===== config.mk =====
export PLATFORM = ihp-sg13g2
export DESIGN_NAME = wm8731_cfg_sequencer
export DESIGN_NICKNAME = d
export VERILOG_FILES = /design/src/rtl/wm8731_pkg.sv /design/src/rtl/wm8731_cfg_sequencer_i2c_byte_tx.sv /design/src/rtl/wm8731_cfg_sequencer.sv
export SDC_FILE = /design/constraint.sdc
export NUM_CORES = 1
export LEC_CHECK = 0
export BUFFER_PORTS_ARGS = -buffer_cell sg13g2_buf_2
export CORE_AREA = 18 18 118 121
export CTS_CLUSTER_DIAMETER = 40
export DETAILED_ROUTE_END_ITERATION = 10
export DIE_AREA = 0 0 136 139
export MAX_ROUTING_LAYER = Metal4
export PLACE_DENSITY_LB_ADDON = 0.08
export SYNTH_ARGS = -nofsm -noshare
export SYNTH_HDL_FRONTEND = slang
export SYNTH_SLANG_ARGS = --single-unit
export TNS_END_PERCENT = 10

===== constraint.sdc =====
create_clock -name clk -period 1.04 [get_ports clk]
set_input_delay 0.052 -clock clk [delete_from_list [all_inputs] [get_ports clk]]
set_output_delay 0.052 -clock clk [all_outputs]
set_load 0.05 [all_outputs]

===== src/rtl/wm8731_pkg.sv =====
`default_nettype none
// +----------------------------------------------------------------------+
// | wm8731_pkg : codec address, register map and configuration table     |
// | Revision   : 1.0                                                     |
// +----------------------------------------------------------------------+
package wm8731_pkg;

  localparam logic [7:0] WM8731_I2C_ADDR = 8'h34;

  localparam logic [6:0] REG_LLINE  = 7'h00;
  localparam logic [6:0] REG_RLINE  = 7'h01;
  localparam logic [6:0] REG_LHP    = 7'h02;
  localparam logic [6:0] REG_RHP    = 7'h03;
  localparam logic [6:0] REG_APATH  = 7'h04;
  localparam logic [6:0] REG_DPATH  = 7'h05;
  localparam logic [6:0] REG_PWR    = 7'h06;
  localparam logic [6:0] REG_IFACE  = 7'h07;
  localparam logic [6:0] REG_ACTIVE = 7'h09;
  localparam logic [6:0] REG_RESET  = 7'h0F;

  localparam int CFG_LEN = 10;

  // {addr[6:0], data[8:0]}; sampling control stays at its reset default
  // (normal mode, 48 kHz), and activation must be the final write.
  localparam logic [15:0] CFG_TABLE [CFG_LEN] = '{
    {REG_RESET,  9'h000},
    {REG_LLINE,  9'h017},
    {REG_RLINE,  9'h017},
    {REG_LHP,    9'h079},
    {REG_RHP,    9'h079},
    {REG_APATH,  9'h012},
    {REG_DPATH,  9'h000},
    {REG_PWR,    9'h000},
    {REG_IFACE,  9'h002},
    {REG_ACTIVE, 9'h001}
  };

  typedef enum logic [2:0] {
    ST_IDLE, ST_START, ST_BIT, ST_ACK, ST_STOP, ST_GAP, ST_FINISH, ST_FAIL
  } state_t;

  typedef enum logic [2:0] {
    SEQ_IDLE, SEQ_ISSUE, SEQ_WAIT, SEQ_FINISH, SEQ_FAIL
  } seq_t;

  localparam logic [1:0] OP_START_BYTE = 2'd0;
  localparam logic [1:0] OP_BYTE       = 2'd1;
  localparam logic [1:0] OP_STOP       = 2'd2;

endpackage
`default_nettype wire


===== src/rtl/wm8731_cfg_sequencer_i2c_byte_tx.sv =====
`default_nettype none
// +----------------------------------------------------------------------+
// | i2c_byte_tx : quarter-tick I2C framer (START+byte, byte, STOP+gap)   |
// | Revision    : 1.0                                                    |
// +----------------------------------------------------------------------+
module i2c_byte_tx
  import wm8731_pkg::*;
#(
  parameter int QTR_DIV  = 31,
  parameter int GAP_QTRS = 8
) (
  input  logic       clk,
  input  logic       reset,
  input  logic       enable,
  input  logic       go,
  input  logic [1:0] op,
  input  logic [7:0] data,
  input  logic       sda_in,
  output logic       ready,
  output logic       nack,
  output logic       scl,
  output logic       sda_oe
);

  localparam int c_DW = (QTR_DIV > 1) ? $clog2(QTR_DIV) : 1;
  localparam logic [c_DW-1:0] c_DIV_LAST = c_DW'(QTR_DIV - 1);
  localparam int c_GW = (GAP_QTRS > 1) ? $clog2(GAP_QTRS) : 1;
  localparam logic [c_GW-1:0] c_GAP_LAST = c_GW'(GAP_QTRS - 1);

  logic [c_DW-1:0] r_div;
  logic            w_qtick;
  state_t          r_state;
  logic [1:0]      r_q;
  logic [2:0]      r_bit;
  logic [7:0]      r_shift;
  logic [c_GW-1:0] r_gap;

  assign w_qtick = enable && (r_div == c_DIV_LAST);

  always_ff @(posedge clk or negedge reset) begin
    if (!reset)          r_div <= '0;
    else if (!w_qtick && enable) r_div <= r_div + 1'b1;
    else                 r_div <= '0;
  end

  always_ff @(posedge clk or negedge reset) begin
    if (!reset) begin
      r_state <= ST_IDLE;
      r_q     <= 2'd0;
      r_bit   <= 3'd0;
      r_shift <= 8'd0;
      r_gap   <= '0;
      ready   <= 1'b0;
      nack    <= 1'b0;
      scl     <= 1'b1;
      sda_oe  <= 1'b0;
    end else begin
      ready <= 1'b0;
      case (r_state)
        ST_IDLE: if (go) begin
          r_shift <= data;
          r_q     <= 2'd0;
          r_bit   <= 3'd0;
          r_gap   <= '0;
          nack    <= 1'b0;
          if (op == OP_STOP)            r_state <= ST_STOP;
          else if (op == OP_START_BYTE) r_state <= ST_START;
          else                          r_state <= ST_BIT;
        end
        ST_START: if (w_qtick) begin
          r_q <= r_q + 2'd1;
          case (r_q)
            2'd0:    begin sda_oe <= 1'b0; scl <= 1'b1; end
            2'd1:    sda_oe <= 1'b1;
            2'd2:    scl <= 1'b0;
            default: r_state <= ST_BIT;
          endcase
        end
        ST_BIT: if (w_qtick) begin
          r_q <= r_q + 2'd1;
          case (r_q)
            2'd0: sda_oe <= ~r_shift[7];
            2'd1: scl <= 1'b1;
            2'd3: begin
              scl     <= 1'b0;
              r_shift <= {r_shift[6:0], 1'b0};
              r_bit   <= r_bit + 3'd1;
              if (r_bit == 3'd7) r_state <= ST_ACK;
            end
            default: ;
          endcase
        end
        ST_ACK: if (w_qtick) begin
          r_q <= r_q + 2'd1;
          case (r_q)
            2'd0:    sda_oe <= 1'b0;
            2'd1:    scl <= 1'b1;
            2'd2:    nack <= sda_in;
            default: begin scl <= 1'b0; ready <= 1'b1; r_state <= ST_IDLE; end
          endcase
        end
        ST_STOP: if (w_qtick) begin
          r_q <= r_q + 2'd1;
          case (r_q)
            2'd0:    sda_oe <= 1'b1;
            2'd1:    scl <= 1'b1;
            2'd2:    sda_oe <= 1'b0;
            default: r_state <= ST_GAP;
          endcase
        end
        ST_GAP: if (w_qtick) begin
          if (r_gap == c_GAP_LAST) begin
            ready   <= 1'b1;
            r_state <= ST_IDLE;
          end else begin
            r_gap <= r_gap + 1'b1;
          end
        end
        default: r_state <= ST_IDLE;
      endcase
    end
  end

endmodule
`default_nettype wire


===== src/rtl/wm8731_cfg_sequencer.sv =====
`default_nettype none
// +----------------------------------------------------------------------+
// | wm8731_cfg_sequencer : walks the codec table, retries NACKed entries |
// | Revision             : 1.0                                           |
// +----------------------------------------------------------------------+
module wm8731_cfg_sequencer
  import wm8731_pkg::*;
#(
  parameter int QTR_DIV   = 31,
  parameter int NUM_REGS  = 10,
  parameter int MAX_RETRY = 3,
  parameter int GAP_QTRS  = 8
) (
  input  logic       clk,
  input  logic       reset,
  input  logic       start,
  input  logic       sda_in,
  output logic       scl,
  output logic       sda_oe,
  output logic       busy,
  output logic       done,
  output logic       ack_error,
  output logic       i2s_enable,
  output logic [3:0] cur_index
);

  localparam int c_RW = (MAX_RETRY > 0) ? $clog2(MAX_RETRY + 1) : 1;
  localparam logic [c_RW-1:0] c_MAX_RETRY = c_RW'(MAX_RETRY);
  localparam logic [3:0]      c_LAST      = 4'(NUM_REGS - 1);

  seq_t            r_seq;
  logic [1:0]      r_step;   // 0..2 = byte index, 3 = STOP plus gap
  logic [c_RW-1:0] r_retry;
  logic            r_nack;
  logic            r_go;
  logic [1:0]      r_op;
  logic [7:0]      r_data;
  logic [15:0]     w_entry;
  logic [7:0]      w_byte;
  logic [1:0]      w_op;
  logic            w_ready;
  logic            w_nack;

  assign i2s_enable = done;

  always_comb begin
    w_entry = CFG_TABLE[cur_index];
    w_byte  = WM8731_I2C_ADDR;
    w_op    = OP_BYTE;
    case (r_step)
      2'd0:    w_op   = OP_START_BYTE;
      2'd1:    w_byte = w_entry[15:8];
      2'd2:    w_byte = w_entry[7:0];
      default: w_op   = OP_STOP;
    endcase
  end

  always_ff @(posedge clk or negedge reset) begin
    if (!reset) begin
      r_seq     <= SEQ_IDLE;
      r_step    <= 2'd0;
      r_retry   <= '0;
      r_nack    <= 1'b0;
      r_go      <= 1'b0;
      r_op      <= OP_STOP;
      r_data    <= 8'd0;
      busy      <= 1'b0;
      done      <= 1'b0;
      ack_error <= 1'b0;
      cur_index <= 4'd0;
    end else begin
      r_go <= 1'b0;
      case (r_seq)
        SEQ_IDLE: if (start) begin
          busy      <= 1'b1;
          done      <= 1'b0;
          ack_error <= 1'b0;
          cur_index <= 4'd0;
          r_retry   <= '0;
          r_step    <= 2'd0;
          r_nack    <= 1'b0;
          r_seq     <= SEQ_ISSUE;
        end
        SEQ_ISSUE: begin
          r_go   <= 1'b1;
          r_op   <= w_op;
          r_data <= w_byte;
          r_seq  <= SEQ_WAIT;
        end
        SEQ_WAIT: if (w_ready) begin
          r_seq <= SEQ_ISSUE;
          if (r_step == 2'd3) begin
            r_step <= 2'd0;
            if (r_nack) begin
              if (r_retry == c_MAX_RETRY) begin
                r_seq <= SEQ_FAIL;
              end else begin
                r_retry <= r_retry + 1'b1;
                r_nack  <= 1'b0;
              end
            end else begin
              r_retry   <= '0;
              cur_index <= cur_index + 4'd1;
              if (cur_index == c_LAST) r_seq <= SEQ_FINISH;
            end
          end else if (w_nack) begin
            r_nack <= 1'b1;
            r_step <= 2'd3;
          end else begin
            r_step <= r_step + 2'd1;
          end
        end
        SEQ_FINISH: begin
          done  <= 1'b1;
          busy  <= 1'b0;
          r_seq <= SEQ_IDLE;
        end
        SEQ_FAIL: begin
          ack_error <= 1'b1;
          busy      <= 1'b0;
          r_seq     <= SEQ_IDLE;
        end
        default: r_seq <= SEQ_IDLE;
      endcase
    end
  end

  i2c_byte_tx #(
    .QTR_DIV  (QTR_DIV),
    .GAP_QTRS (GAP_QTRS)
  ) u_tx (
    .clk    (clk),
    .reset  (reset),
    .enable (busy),
    .go     (r_go),
    .op     (r_op),
    .data   (r_data),
    .sda_in (sda_in),
    .ready  (w_ready),
    .nack   (w_nack),
    .scl    (scl),
    .sda_oe (sda_oe)
  );

endmodule
`default_nettype wire


[Word-level counts from Yosys, hierarchy flattened]
Memory sizes are Yosys's and may differ from the RTL's.
Cells that the tools add are included.
Storage, ports and cells
  memory bits (read-only): 256
  output and inout bits: 10
  logic and storage cells: 212
  input port bits: 4
  memories kept: 1
  register bits after elaboration: 54
Memories
  (name not given): words 16, bits a word 16, rd ports 1, clocked after Yosys merged registers in 0, wr ports 0, RTL line wm8731_cfg_sequencer.sv:47  | w_entry = CFG_TABLE[cur_index];
Operators by class
  add/subtract/negate cells: 7
  reduce and logical (&&, ||, !) cells: 37
  bitwise gates (word level): 2
  mux-type cells: 93
  equal/unequal tests: 50
  order comparisons: 1
Operator list (number)
  3-bit 2-to-1 mux: 23
  16-bit 2-to-1 mux: 2
  8-bit case mux with 2 select lines: 2
  2-bit by 1-bit inequality test with 1-bit output, second input constant: 14
  1-bit 2-to-1 mux: 25
  2-bit 2-to-1 mux: 12
  8-bit 2-to-1 mux: 3
  1-bit case mux with 2 select lines: 10
  2-bit inequality test, second input constant: 9
  3-bit case mux with 6 select lines: 1
  9-bit AND reduction: 2
  4-bit 2-to-1 mux: 4
  2-bit case mux with 2 select lines: 4
  4-bit AND reduction: 4
  2-bit nonzero test: 8
  3-bit equality test, second input constant: 5
  2-bit equality test, second input constant: 6
  3-bit by 2-bit equality test with 1-bit output, second input constant: 4
  3-bit by 1-bit inequality test with 1-bit output, second input constant: 4
  3-bit case mux with 2 select lines: 2
  12-bit AND reduction: 1
  5-bit AND reduction: 2
  3-bit case mux with 3 select lines: 1
  1-bit case mux with 4 select lines: 2
  25 further kinds: 40

[Depth between registers and ports, before layout]
Gate-level depths: netlist of run 1.
  depth in word-level cells: 6
  gate-level depth with buffers: 7
  gate-level depth less buffers: 5

[By module]
A second synthesis of run 1 with hierarchy kept.
Unflattened totals
  cell total of the unflattened synthesis: 355
  area total of the unflattened synthesis: 5604.2 um^2
Modules (own cells, without submodules)
  i2c_byte_tx: area an instance 3009.9 um^2, times used 1, cells an instance 195, seq. area each 1371.7 um^2
  wm8731_cfg_sequencer: area an instance 2594.3 um^2, times used 1, cells an instance 160, seq. area each 1224.7 um^2

[Worst setup path after synthesis of run 1]
No wires, ideal clock.
  kind: register to register
  start: reg busy
  end: reg u_tx.r_state[0]
  arrival: 1066 ps
  required time: 918 ps
  cell stages (with the launch flop): 6
  path slack: -148 ps
  library setup time: 122 ps
  period minus slack after synthesis: 1188 ps
  buffers on the path: 0
  path through: dfrbpq_1 nand3b_1 or2_2 a22oi_1 and2_1 mux2_1
Between the ends
  longest elaborated chain between the ends: 3
  elaborated cells on any way between the ends: 7
  classes of those cells: eq/ne (5); reduce/logical (2)
RTL lines
  from (decl): RTL line wm8731_cfg_sequencer.sv:20  | output logic busy,
  from (signal assigned): RTL line wm8731_cfg_sequencer.sv:67  | busy <= 1'b0;
  from (signal assigned): RTL line wm8731_cfg_sequencer.sv:75  | busy <= 1'b1;
  from (signal assigned): RTL line wm8731_cfg_sequencer.sv:115  | busy <= 1'b0;
  1-bit logical AND (*): RTL line wm8731_cfg_sequencer_i2c_byte_tx.sv:38  | assign w_qtick = enable && (r_div == c_DIV_LAST);
  2-bit by 1-bit inequality test with 1-bit output (no line)
  12-bit AND reduction (no line) (*)
  to (signal assigned): RTL line wm8731_cfg_sequencer_i2c_byte_tx.sv:48  | r_state <= ST_IDLE;
  to (signal assigned): RTL line wm8731_cfg_sequencer_i2c_byte_tx.sv:66  | if (op == OP_STOP) r_state <= ST_STOP;
  to (signal assigned): RTL line wm8731_cfg_sequencer_i2c_byte_tx.sv:67  | else if (op == OP_START_BYTE) r_state <= ST_START;
  to (decl): RTL line wm8731_cfg_sequencer_i2c_byte_tx.sv:32  | state_t r_state;
Mark *: on every way between the ends. The rest lies on a longest branch, timed or not.
A chain may end at the register's enable or synchronous reset.

[Worst setup path after layout of run 1]
  start: reg u_tx.r_state[1]
  end: reg u_tx.r_state[1]
Between the ends
  longest elaborated chain between the ends: 3
  elaborated cells on any way between the ends: 20
  classes of those cells: eq/ne (17); mux (1); reduce/logical (2)
RTL lines
  3-bit equality test, or another cell as far along: RTL line wm8731_cfg_sequencer_i2c_byte_tx.sv:59  | case (r_state)
  2-bit by 1-bit inequality test with 1-bit output (no line) / 2-bit inequality test (equally long branches)
  12-bit AND reduction (no line)
Parallel ways exist; a longest one is shown, timed or not.

==> results of run 1 <==
-- metrics by stage --
| step | hold WS (ns) | instances | power, W |
|---|---|---|---|
| 6_report | 0.0176 | 401 | 0.00677 |
| 3_3_place_gp | 0.259 | 386 | 0.00591 |
| 3_5_place_dp | 0.263 | 386 | 0.00593 |
| 4_1_cts | 0.00763 | 401 | 0.00673 |
| 5_1_grt | 0.000518 | 401 | 0.00717 |
| 2_1_floorplan | 0.149 | 326 | 0.00529 |
-- critical path: cells and delay by family (launching register included) --
| family | cells | cell delay, ns |
|---|---|---|
| compound gates | 2 | 0.22 |
| buf+inv | 2 | 0.21 |
| flops | 1 | 0.22 |
| simple gates | 3 | 0.23 |
-- sequential cells by signal (all words and copies together), names as in the netlist, 2 cells and up --
signal	cells
r_data	7
r_step	2
u_tx.r_bit	3
r_retry	2
cur_index	4
r_seq	3
u_tx.r_gap	3
u_tx.r_q	2
u_tx.r_div	5
u_tx.r_shift	8
r_op	2
u_tx.r_state	3
-- cell families (layout without fill, tap and decap cells) --
logic type                count (synthesis)  count (layout)  share of synthesized area, %
muxes                                    26              26                          8.92
DFF                                      53              53                          49.1
xor gates and xnor gates                  5               5                          1.37
buffers and inverters                    33             108                          4.29
and+or+nand+nor                         129             129                          21.4
AOI/OAI and AO/OA                        80              80                          14.9
-- layer usage --
layer / up-vias / share of wire (%)
Metal2: 1114 / 55
Metal1: 1324 / -
Metal3: 49 / 43
Metal4: 0 / 2.7
Metal5: - / 0
-- path summary, 6_finish.rpt --
kind                            depth (start not counted)              end             from  slack, ns
worst max-delay path                                    7  u_tx.r_state[1]  u_tx.r_state[1]       0.01
worst min-delay path                                    2        u_tx.nack           sda_in       0.02
worst max register to register                          7  u_tx.r_state[1]  u_tx.r_state[1]       0.01
worst min register to register                          2  u_tx.r_shift[7]  u_tx.r_shift[7]       0.29
max in group asynchronous                               3  u_tx.r_shift[0]            reset       0.64
min in group asynchronous                               1         r_seq[0]            reset       0.05
-- power by group through the flow --
stage | logic (W) | registers, W | clock network [W]
floorplan | 0.00152 | 0.00378 | 0
global placement | 0.00213 | 0.00378 | 0
detailed placement | 0.00216 | 0.00378 | 0
CTS | 0.00217 | 0.00375 | 0.000804
global route | 0.00248 | 0.00381 | 0.000878
finish | 0.00224 | 0.00376 | 0.000777
-- area by class of cell --
| class | count | area (µm²) |
|---|---|---|
| clock inverter | 3 | 16.3 |
| inverter | 19 | 103 |
| timing repair buffer | 77 | 650 |
| multi-input combinational | 240 | 2510 |
| fill | 560 | 4120 |
| sequential | 53 | 2610 |
| clock buffer | 9 | 131 |
-- cell usage in the layout (no fill, tap or decap), drive strengths merged, types with 12 or more instances in the layout --
master  Yosys  layout
and2       15      15
nand2b     12      12
buf        14      86
nand3      13      13
nand2      23      23
a21oi      23      23
dfrbpq     53      53
mux2       26      26
nor2       31      31
o21ai      33      33
inv        19      22
a22oi      17      17
-- timing repair --
item                       in CTS  in global routing
setup buffers                   3                  0
resized for setup               4                 23
pin swaps                       3                 10
hold endpoints to repair        0                  0
setup endpoints to repair      10                 33
==> impl_results.md, run 1 <==
* Outcome: finished clean
* Syn Inst Count at 326
* Minimum clock period at 1.03 ns
* Post-synthesis sequential area ratio at 49.1%
* YS warnings at 1
* Worst hold path class: in2reg
* CTS tree: built
* Initial core utilization at between 50% and 60%
* Metal4 Use GR at 0%
* PwrDens at between 1000 and 1500 nW/µm²
* Ys flop type: dfrbpq_1
* Synth area leaders: dfrbpq_1 (49%), mux2_1 (8.9%), o21ai_1 (5.7%), nor2_1 (4.0%), a21oi_1 (3.9%)
* CP Class: reg2reg
* CTS Sinks at 53
* Most instantiated cells after synthesis: dfrbpq_1 (53), o21ai_1 (33), nor2_1 (29), mux2_1 (26), a21oi_1 (23)
* Post-DP HPWL at 6370 µm
* Leakage at between 200 and 300 nW
* Setup TNS at 0 ns
* Fin. Hold Viols at 0
* N_taps at 0
* DR WL Metal3 at around 3600 µm
* Worst path cell trace: buf_8, nor2b_2, and3_2, a221oi_1, buf_1, nand3_1, a22oi_1
* Max-cap violations at 0
* Gate power share at 33.0%
* Distinct cells, synth at 29
* GR peak layer: Metal2
* Gr ovfl total at 0
* Worst path arrival time at approximately 1.1 ns
* Seq cells post-synth at 53
* Max VDD drop at around 13 mV
* Cell with the most instances after synthesis: dfrbpq_1
* Switching Share at 27.8%
* CTS Buffer Depth at 2
* Critical-path top delay cell: dfrbpq_2
* Metal4 routed WL at 228 µm
* Clock root cell: buf_4
* Final setup vio count at 0
* Worst Path Required at 1.15 ns
* WL final at 8530 µm
* Syn Nets at 330
* Pint at 0.00489 W
* Metal3 Usage GRT at 10.1%
* Sequential fraction of design power at ~56%
* Synth-to-Final Area Change at 13.9%
* CP max FO at 7
* Die Y-Extent at about 140 µm
* Number of hold buffers added after cts at 0
* CTS buffer count at 9
* CP Capture Type: flop
* Max-fanout violation count at 0
* Area share of the largest cell type after synthesis at about half
* Global-route wire length before repair at about 14000 µm
* Final core utilization at 59.4%
* Worst slew margin at 92.2%
* Final period util at 98.7%
* Routed Antenna Nets at 0
* Synth Area per Inst at 16.2 µm²
* 1st-iter DRT viols at approximately 130
* Largest net degree at the start of global routing at 9
* Initial antenna violation count at 0
* Max Clock Freq at between 900 and 1000 MHz
* Dpl cell area at 5770 µm²
* CTS clk-pin slew, worst paths at 0.05 ns
* Worst slack at placement at -0.0268 ns
* Final Max Slew Viols at 0
* Residual DRC at 0
* CP peak stage delay at around 0.22 ns
* Count of nets after finishing at 404
* Share of layout cells above drive strength 1 at 16.5%
* Clock power share at 11.5%
* Switching power at 0.00188 W
* Avg WL per Cell at 21.3 µm
* Vias in the first global route at 2478
* Ports at 14
* Setup ws final at 0.0137 ns
* Kind of launch point of the worst setup path: flop
* Core area at 10100 µm²
* Grt Metal2 use at 16.8%
* Metal2 Wirelength at about 4700 µm
* Die X at 136 µm
* DIE AREA at 18900 µm²
* Routability cong. at 0.571
* Vias at 2487
* N_diodes at 0
* Port Buf Inserts at 13
* Final setup skew at 0.00950 ns
* Worst-Skew Late Latency at 0.24 ns
* Synth Cell Area at 5290 µm²
* Core Rows at 27
* H-tree depth at 3
* Post-synth top area cell: dfrbpq_1
* Number of vias per cell at between 6 and 7
* Total track usage at 9.07%
* Drt first pass iters at 4
* Slew @ Worst Pin at 0.196 ns
* Unrepaired setup endpoints after global routing: yes
* Final Cell Area at around 6000 µm²
(Power assumes the default switching activity.)
==> inputs of run 2 (changes only) <==
--- a/config.mk
+++ b/config.mk
@@ -13,3 +13,3 @@
 export MAX_ROUTING_LAYER = Metal4
-export PLACE_DENSITY_LB_ADDON = 0.08
+export PLACE_DENSITY = 0.76
 export SYNTH_ARGS = -nofsm -noshare
==> constraint.sdc (replaced) <==
create_clock -name clk -period 1.04 [get_ports clk]
set_input_delay 0.26 -clock clk [delete_from_list [all_inputs] [get_ports clk]]
set_output_delay 0.26 -clock clk [all_outputs]
set_load 0.02 [all_outputs]
==> run 2 against run 1 <==
Compared with the run above:
- clock skew grew 0.0012 ns
- sequential share of layout area shrank 0.58 points
- largest power group unchanged
- largest cell class unchanged
- fmax shrank 3.1%
- register-to-register slack lost 0.03 ns
- count of clock-buffer cells in the layout is the same
- die area is the same
- critical path depth shrank 2
- power grew 0.32%
- cell count grew 1.2%
- clock power is essentially flat
- the run now ends with setup timing unresolved
==> impl_results.md, run 2 (synthesized netlist as in run 1, its figures left out) <==
* Outcome: finished with violations (was finished clean)
* Violated checks: setup timing
* Max-fanout violation count at 0 (unchanged)
* Final setup skew at 0.0107 ns (was 0.00950 ns)
* Worst slew margin at 91.9% (was 92.2%)
* Initial antenna violation count at 0 (unchanged)
* Worst hold slack at 0.209 ns (was 0.0176 ns)
* Final setup vio count at 3 (was 0)
* 1st-iter DRT viols at 165 (was 132)
* Routability cong. at 0.592 (was 0.571)
* Leakage at 286 nW (was 285 nW)
* N_diodes at 0 (unchanged)
* Most common cell after layout, fill and taps aside: buf_1 (was dfrbpq_1)
* Worst path arrival time at 1.18 ns (was 1.13 ns)
* Post-DP HPWL at 6510 µm (was 6370 µm)
* Ports at 14 (unchanged)
* Kind of launch point of the worst setup path: flop (unchanged)
* Worst-Skew Late Latency at 0.24 ns (about the same)
* Count of nets after finishing at 409 (was 404)
* Hold path startpoint: sda_in (unchanged)
* Worst slack at placement at -0.0270 ns (was -0.0268 ns)
* Port Buf Inserts at 13 (unchanged)
* Setup ws final at -0.0192 ns (was 0.0137 ns)
* Gr ovfl total at 0 (unchanged)
* CTS Buffer Depth at 2 (unchanged)
* Final core utilization at 60.3% (was 59.4%)
* Regs by FF count: u_tx.r_shift: 8 flops, r_data: 7 flops, u_tx.r_div: 5 flops (unchanged)
* CTS Sinks at 53 (unchanged)
* Initial core utilization at 52.1% (unchanged)
* Worst hold path class: in2reg (unchanged)
* Number of hold buffers added after cts at 0 (unchanged)
* Worst Path Required at 1.17 ns (was 1.15 ns)
* Die X at 136 µm (unchanged)
* Die Y-Extent at 139 µm (unchanged)
* Total chip power at 0.00679 W (was 0.00677 W)
* CTS tree: built (unchanged)
* Residual DRC at 0 (unchanged)
* Core Rows at 27 (unchanged)
* Worst r2r src: u_tx.r_div[1] (was u_tx.r_state[1])
* Unrepaired setup endpoints after global routing: yes (unchanged)
* Core area at 10100 µm² (unchanged)
* Drt first pass iters at 4 (unchanged)
* WL final at 8760 µm (was 8530 µm)
* Setup TNS at -0.0217 ns (was 0 ns)
* DIE AREA at 18900 µm² (unchanged)
* Number of vias per cell at 6.20 (about the same)
* Slew @ Worst Pin at 0.204 ns (was 0.196 ns)
* CTS buffer count at 9 (unchanged)
* Area of the multi-input gates at 2510 µm² (about the same)
* H-tree depth at 3 (unchanged)
* Routed Antenna Nets at 0 (unchanged)
* Avg WL per Cell at 21.6 µm (was 21.3 µm)
* Worst Setup SP: u_tx.r_div[1] (was u_tx.r_state[1])
* Most frequent cells in the layout: buf_1 (49), dfrbpq_1 (42), o21ai_1 (33) (was dfrbpq_1 (45), buf_1 (44), o21ai_1 (33))
* Minimum clock period at 1.06 ns (was 1.03 ns)
* Max Clock Freq at 944 MHz (was 974 MHz)
* Vias in the first global route at 2464 (was 2478)
* Number of flip-flops in the largest register at 8 (unchanged)
* Synth-to-Final Area Change at 15.7% (was 13.9%)
* Total track usage at 9.02% (was 9.07%)
* PwrDens at 1110 nW/µm² (was 1120 nW/µm²)
* Vias at 2516 (was 2487)
* CTS clk-pin slew, worst paths at 0.06 ns (was 0.05 ns)
* Final period util at 102% (was 98.7%)
* Largest Register: u_tx.r_shift (unchanged)
* CP Capture Type: flop (unchanged)
* Final Max Slew Viols at 0 (unchanged)
* CP max FO at 3 (was 7)
* Fillers at 526 (was 560)
* Clock root cell: buf_4 (unchanged)
* Largest net degree at the start of global routing at 9 (unchanged)
* CP Class: reg2reg (unchanged)
* Max VDD drop at 9.79 mV (was 13.2 mV)
* Global-route wire length before repair at 14300 µm (about the same)
* Fin. Hold Viols at 0 (unchanged)
* Register Area at 2620 µm² (was 2610 µm²)
* Share of layout cells above drive strength 1 at 17.7% (was 16.5%)
* N_taps at 0 (unchanged)
* Max-cap violations at 0 (unchanged)
run 2: report_power, final:
part,internal (W),switching [W]
Sequential,0.00350,0.000268
Clock,0.000328,0.000447
Combinational,0.00110,0.00115
run 2: through the flow:
step                area (µm²)  std cells
finish                    6120        406
CTS                       5960        398
floorplan                 5300        326
global placement          5790        385
global route              6120        406
detailed placement        5790        385
run 2: final cells by class:
class | count | share of cell area [%]
Clock inverter | 3 | 0.267
Multi-Input combinational cell | 240 | 41.0
Sequential cell | 53 | 42.8
Timing Repair Buffer | 82 | 12.1
Inverter | 19 | 1.75
Clock buffer | 9 | 2.14
run 2: repair_timing:
action / in CTS / in global routing
setup endpoints to repair: 10 / 33
setup buffers: 1 / 8
cloned: 0 / 0
gates resized for setup: 7 / 26
pin swaps: 1 / 13
run 2: worst paths after layout:
kind	to	slack, ns	depth (start not counted)
max	u_tx.r_state[0]	-0.02	5
max in group asynchronous	r_data[4]	0.51	2
max reg2reg	u_tx.r_state[0]	-0.02	5
min	u_tx.nack	0.21	2
min in group asynchronous	r_data[0]	0.26	1
min reg2reg	r_data[6]	0.29	2
run 2: metal layers:
metal,track usage [%],share of wire (%),routed length [µm],vias up
Metal1,-,-,-,1338
Metal3,10.0,41,3560,61
Metal5,-,0,0,-
Metal2,16.7,56,4900,1117
Metal4,0.0484,3.4,297,0
run 2: critical path, cell delays in order (launching register included):
cell	delay (ns)
dfrbpq_2	0.20
nand3_1	0.14
or2_2	0.19
a22oi_1	0.11
and2_1	0.14
mux2_1	0.17
==> inputs of run 3 (changes only) <==
Settings changed: CORE_AREA 18 18 118 121 to 18 18 133 136, DIE_AREA 0 0 136 139 to 0 0 151 154, PLACE_DENSITY 0.76 to unset, PLACE_DENSITY_LB_ADDON set to 0.2.
==> run 3 against run 2 <==
Compared with the run above:
- the flow now finishes without violations
- first-iteration DRC count decreased by 9.1%
- critical path type unchanged
- critical path depth increased by 1
- utilization decreased by 13 points
- final area increased by 1.5%
- clock power increased by 7.0%
- combinational power about the same
- sequential power about the same
- setup slack improved by 0.034 ns
- sequential cell count unchanged
==> impl_results.md, run 3 (synthesized netlist as in run 1, its figures left out) <==
* Kind of launch point of the worst setup path: flop (unchanged)
* Avg WL per Cell at 21.4 µm (was 21.6 µm)
* N_diodes at 0 (unchanged)
* Total track usage at 7.60% (was 9.02%)
* Most frequent cells in the layout: buf_1 (58), dfrbpq_1 (42), o21ai_1 (33) (was buf_1 (49), dfrbpq_1 (42), o21ai_1 (33))
* CTS tree: built (unchanged)
* Register Area at 2620 µm² (unchanged)
* Number of hold buffers added after cts at 0 (unchanged)
* Initial antenna violation count at 0 (unchanged)
* Largest net degree at the start of global routing at 9 (unchanged)
* Dpl cells at 390 (was 385)
* H-tree depth at 3 (unchanged)
* Final setup vio count at 0 (was 3)
* Regs by FF count: u_tx.r_shift: 8 flops, r_data: 7 flops, u_tx.r_div: 5 flops (unchanged)
* GR peak layer: Metal2 (unchanged)
* Number of flip-flops in the largest register at 8 (unchanged)
* Max-fanout violation count at 0 (unchanged)
* Core Rows at 30 (was 27)
* N_taps at 0 (unchanged)
* Max Clock Freq at 975 MHz (was 944 MHz)
* Grt Metal2 use at 13.5% (was 16.7%)
* Largest Register: u_tx.r_shift (unchanged)
* CP Capture Type: flop (unchanged)
* Minimum clock period at 1.03 ns (was 1.06 ns)
* Worst path arrival time at 1.14 ns (was 1.18 ns)
* Max VDD drop at 10.3 mV (was 9.79 mV)
* CP Class: reg2reg (unchanged)
* Setup TNS at 0 ns (was -0.0217 ns)
* Area of the multi-input gates at 2490 µm² (was 2510 µm²)
* CTS buffer count at 9 (unchanged)
* Most common cell after layout, fill and taps aside: buf_1 (unchanged)
* Vias in the first global route at 2496 (was 2464)
* Worst slew margin at 91.4% (was 91.9%)
* Global-route wire length before repair at 14800 µm (was 14300 µm)
* Fin. Hold Viols at 0 (unchanged)
* WL final at 8960 µm (was 8760 µm)
* Residual DRC at 0 (unchanged)
* Number of vias per cell at 5.93 (was 6.20)
* DIE AREA at 23300 µm² (was 18900 µm²)
* Worst hold path class: in2reg (unchanged)
* Worst Path Required at 1.16 ns (was 1.17 ns)
* Final period util at 98.6% (was 102%)
* Final setup skew at 0.00866 ns (was 0.0107 ns)
* Die X at 151 µm (was 136 µm)
* PwrDens at 1110 nW/µm² (about the same)
* CP max FO at 6 (was 3)
* Metal3 Usage GRT at 8.98% (was 10.0%)
* Gr ovfl total at 0 (unchanged)
* Core area at 13000 µm² (was 10100 µm²)
* Die Y-Extent at 154 µm (was 139 µm)
* CTS Sinks at 53 (unchanged)
* Routed Antenna Nets at 0 (unchanged)
* Clock root cell: buf_4 (unchanged)
* Initial core utilization at 40.6% (was 52.1%)
* Worst-Skew Late Latency at 0.24 ns (about the same)
* Post-DP HPWL at 6770 µm (was 6510 µm)
* Slew @ Worst Pin at 0.215 ns (was 0.204 ns)
* Routability cong. at 0.564 (was 0.592)
* Max-cap violations at 0 (unchanged)
* Non-Filler Instances at 418 (was 406)
* Vias at 2480 (was 2516)
* Metal4 Use GR at 0% (was 0.0484%)
* Share of layout cells above drive strength 1 at 17.2% (was 17.7%)
* Synth-to-Final Area Change at 17.5% (was 15.7%)
* Unrepaired setup endpoints after global routing: yes (unchanged)
* Outcome: finished clean (was finished with violations)
* Count of nets after finishing at 417 (was 409)
* 1st-iter DRT viols at 150 (was 165)
* Ports at 14 (unchanged)
* Drt first pass iters at 4 (unchanged)
* Leakage at 456 nW (was 286 nW)
* Fillers at 768 (was 526)
* CTS Buffer Depth at 2 (unchanged)
* Port Buf Inserts at 13 (unchanged)
* CTS clk-pin slew, worst paths at 0.06 ns (about the same)
* Final Max Slew Viols at 0 (unchanged)
-- run 3: power breakdown --
part	switching, W	internal [W]
clock network	0.000459	0.000371
registers	0.000263	0.00349
logic	0.00115	0.00113
total	0.00187	0.00500
-- run 3: worst paths after layout --
| check | from | to | slack (ns) | depth (start not counted) |
|---|---|---|---|---|
| max | u_tx.r_state[1] | u_tx.r_shift[4] | 0.01 | 6 |
| min | sda_in | u_tx.nack | 0.23 | 2 |
| max reg2reg | u_tx.r_state[1] | u_tx.r_shift[4] | 0.01 | 6 |
| min reg2reg | r_data[6] | r_data[6] | 0.29 | 2 |
| max in group asynchronous | reset | r_retry[0] | 0.48 | 2 |
| min in group asynchronous | reset | r_seq[0] | 0.27 | 1 |
-- run 3: critical path, stage by stage, from the launching register on --
cell      delay [ns]
dfrbpq_2        0.22
nand3_1         0.15
buf_1           0.12
a21oi_2         0.06
o21ai_1         0.08
buf_2           0.13
mux2_1          0.14
-- run 3: what timing repair did --
| action | in CTS | in global routing |
|---|---|---|
| setup endpoints to repair | 11 | 28 |
| resized for setup | 7 | 19 |
| pin swaps | 1 | 14 |
| setup buffers | 3 | 9 |
-- run 3: cell type report --
class,instances,area share (%)
inverters,19,1.69
flip-flops and latches,53,42.1
clock buffers,13,2.57
multi-input cells,240,40.1
clock inverters,3,0.263
repair buffers,90,13.2
-- run 3: metrics by stage --
stage | utilization, % | hold slack, ns | cell area (µm²) | total power [W] | worst slack (ns)
2_1_floorplan | - | 0.263 | 5300 | 0.00525 | 0.00935
3_5_place_dp | 45.2 | 0.281 | 5880 | 0.00597 | -0.0507
6_report | 47.8 | 0.228 | 6210 | 0.00687 | 0.0149
3_3_place_gp | 45.2 | 0.278 | 5880 | 0.00592 | -0.0130
5_1_grt | 47.8 | 0.207 | 6210 | 0.00728 | -0.0558
4_1_cts | 46.8 | 0.213 | 6090 | 0.00682 | 0.0000397
-- run 3: metal layers --
metal | vias up | share of wire [%] | wire, µm
Metal1 | 1353 | - | -
Metal2 | 1098 | 54 | 4810
Metal3 | 29 | 45 | 4000
Metal4 | 0 | 1.7 | 150
Metal5 | - | 0 | 0
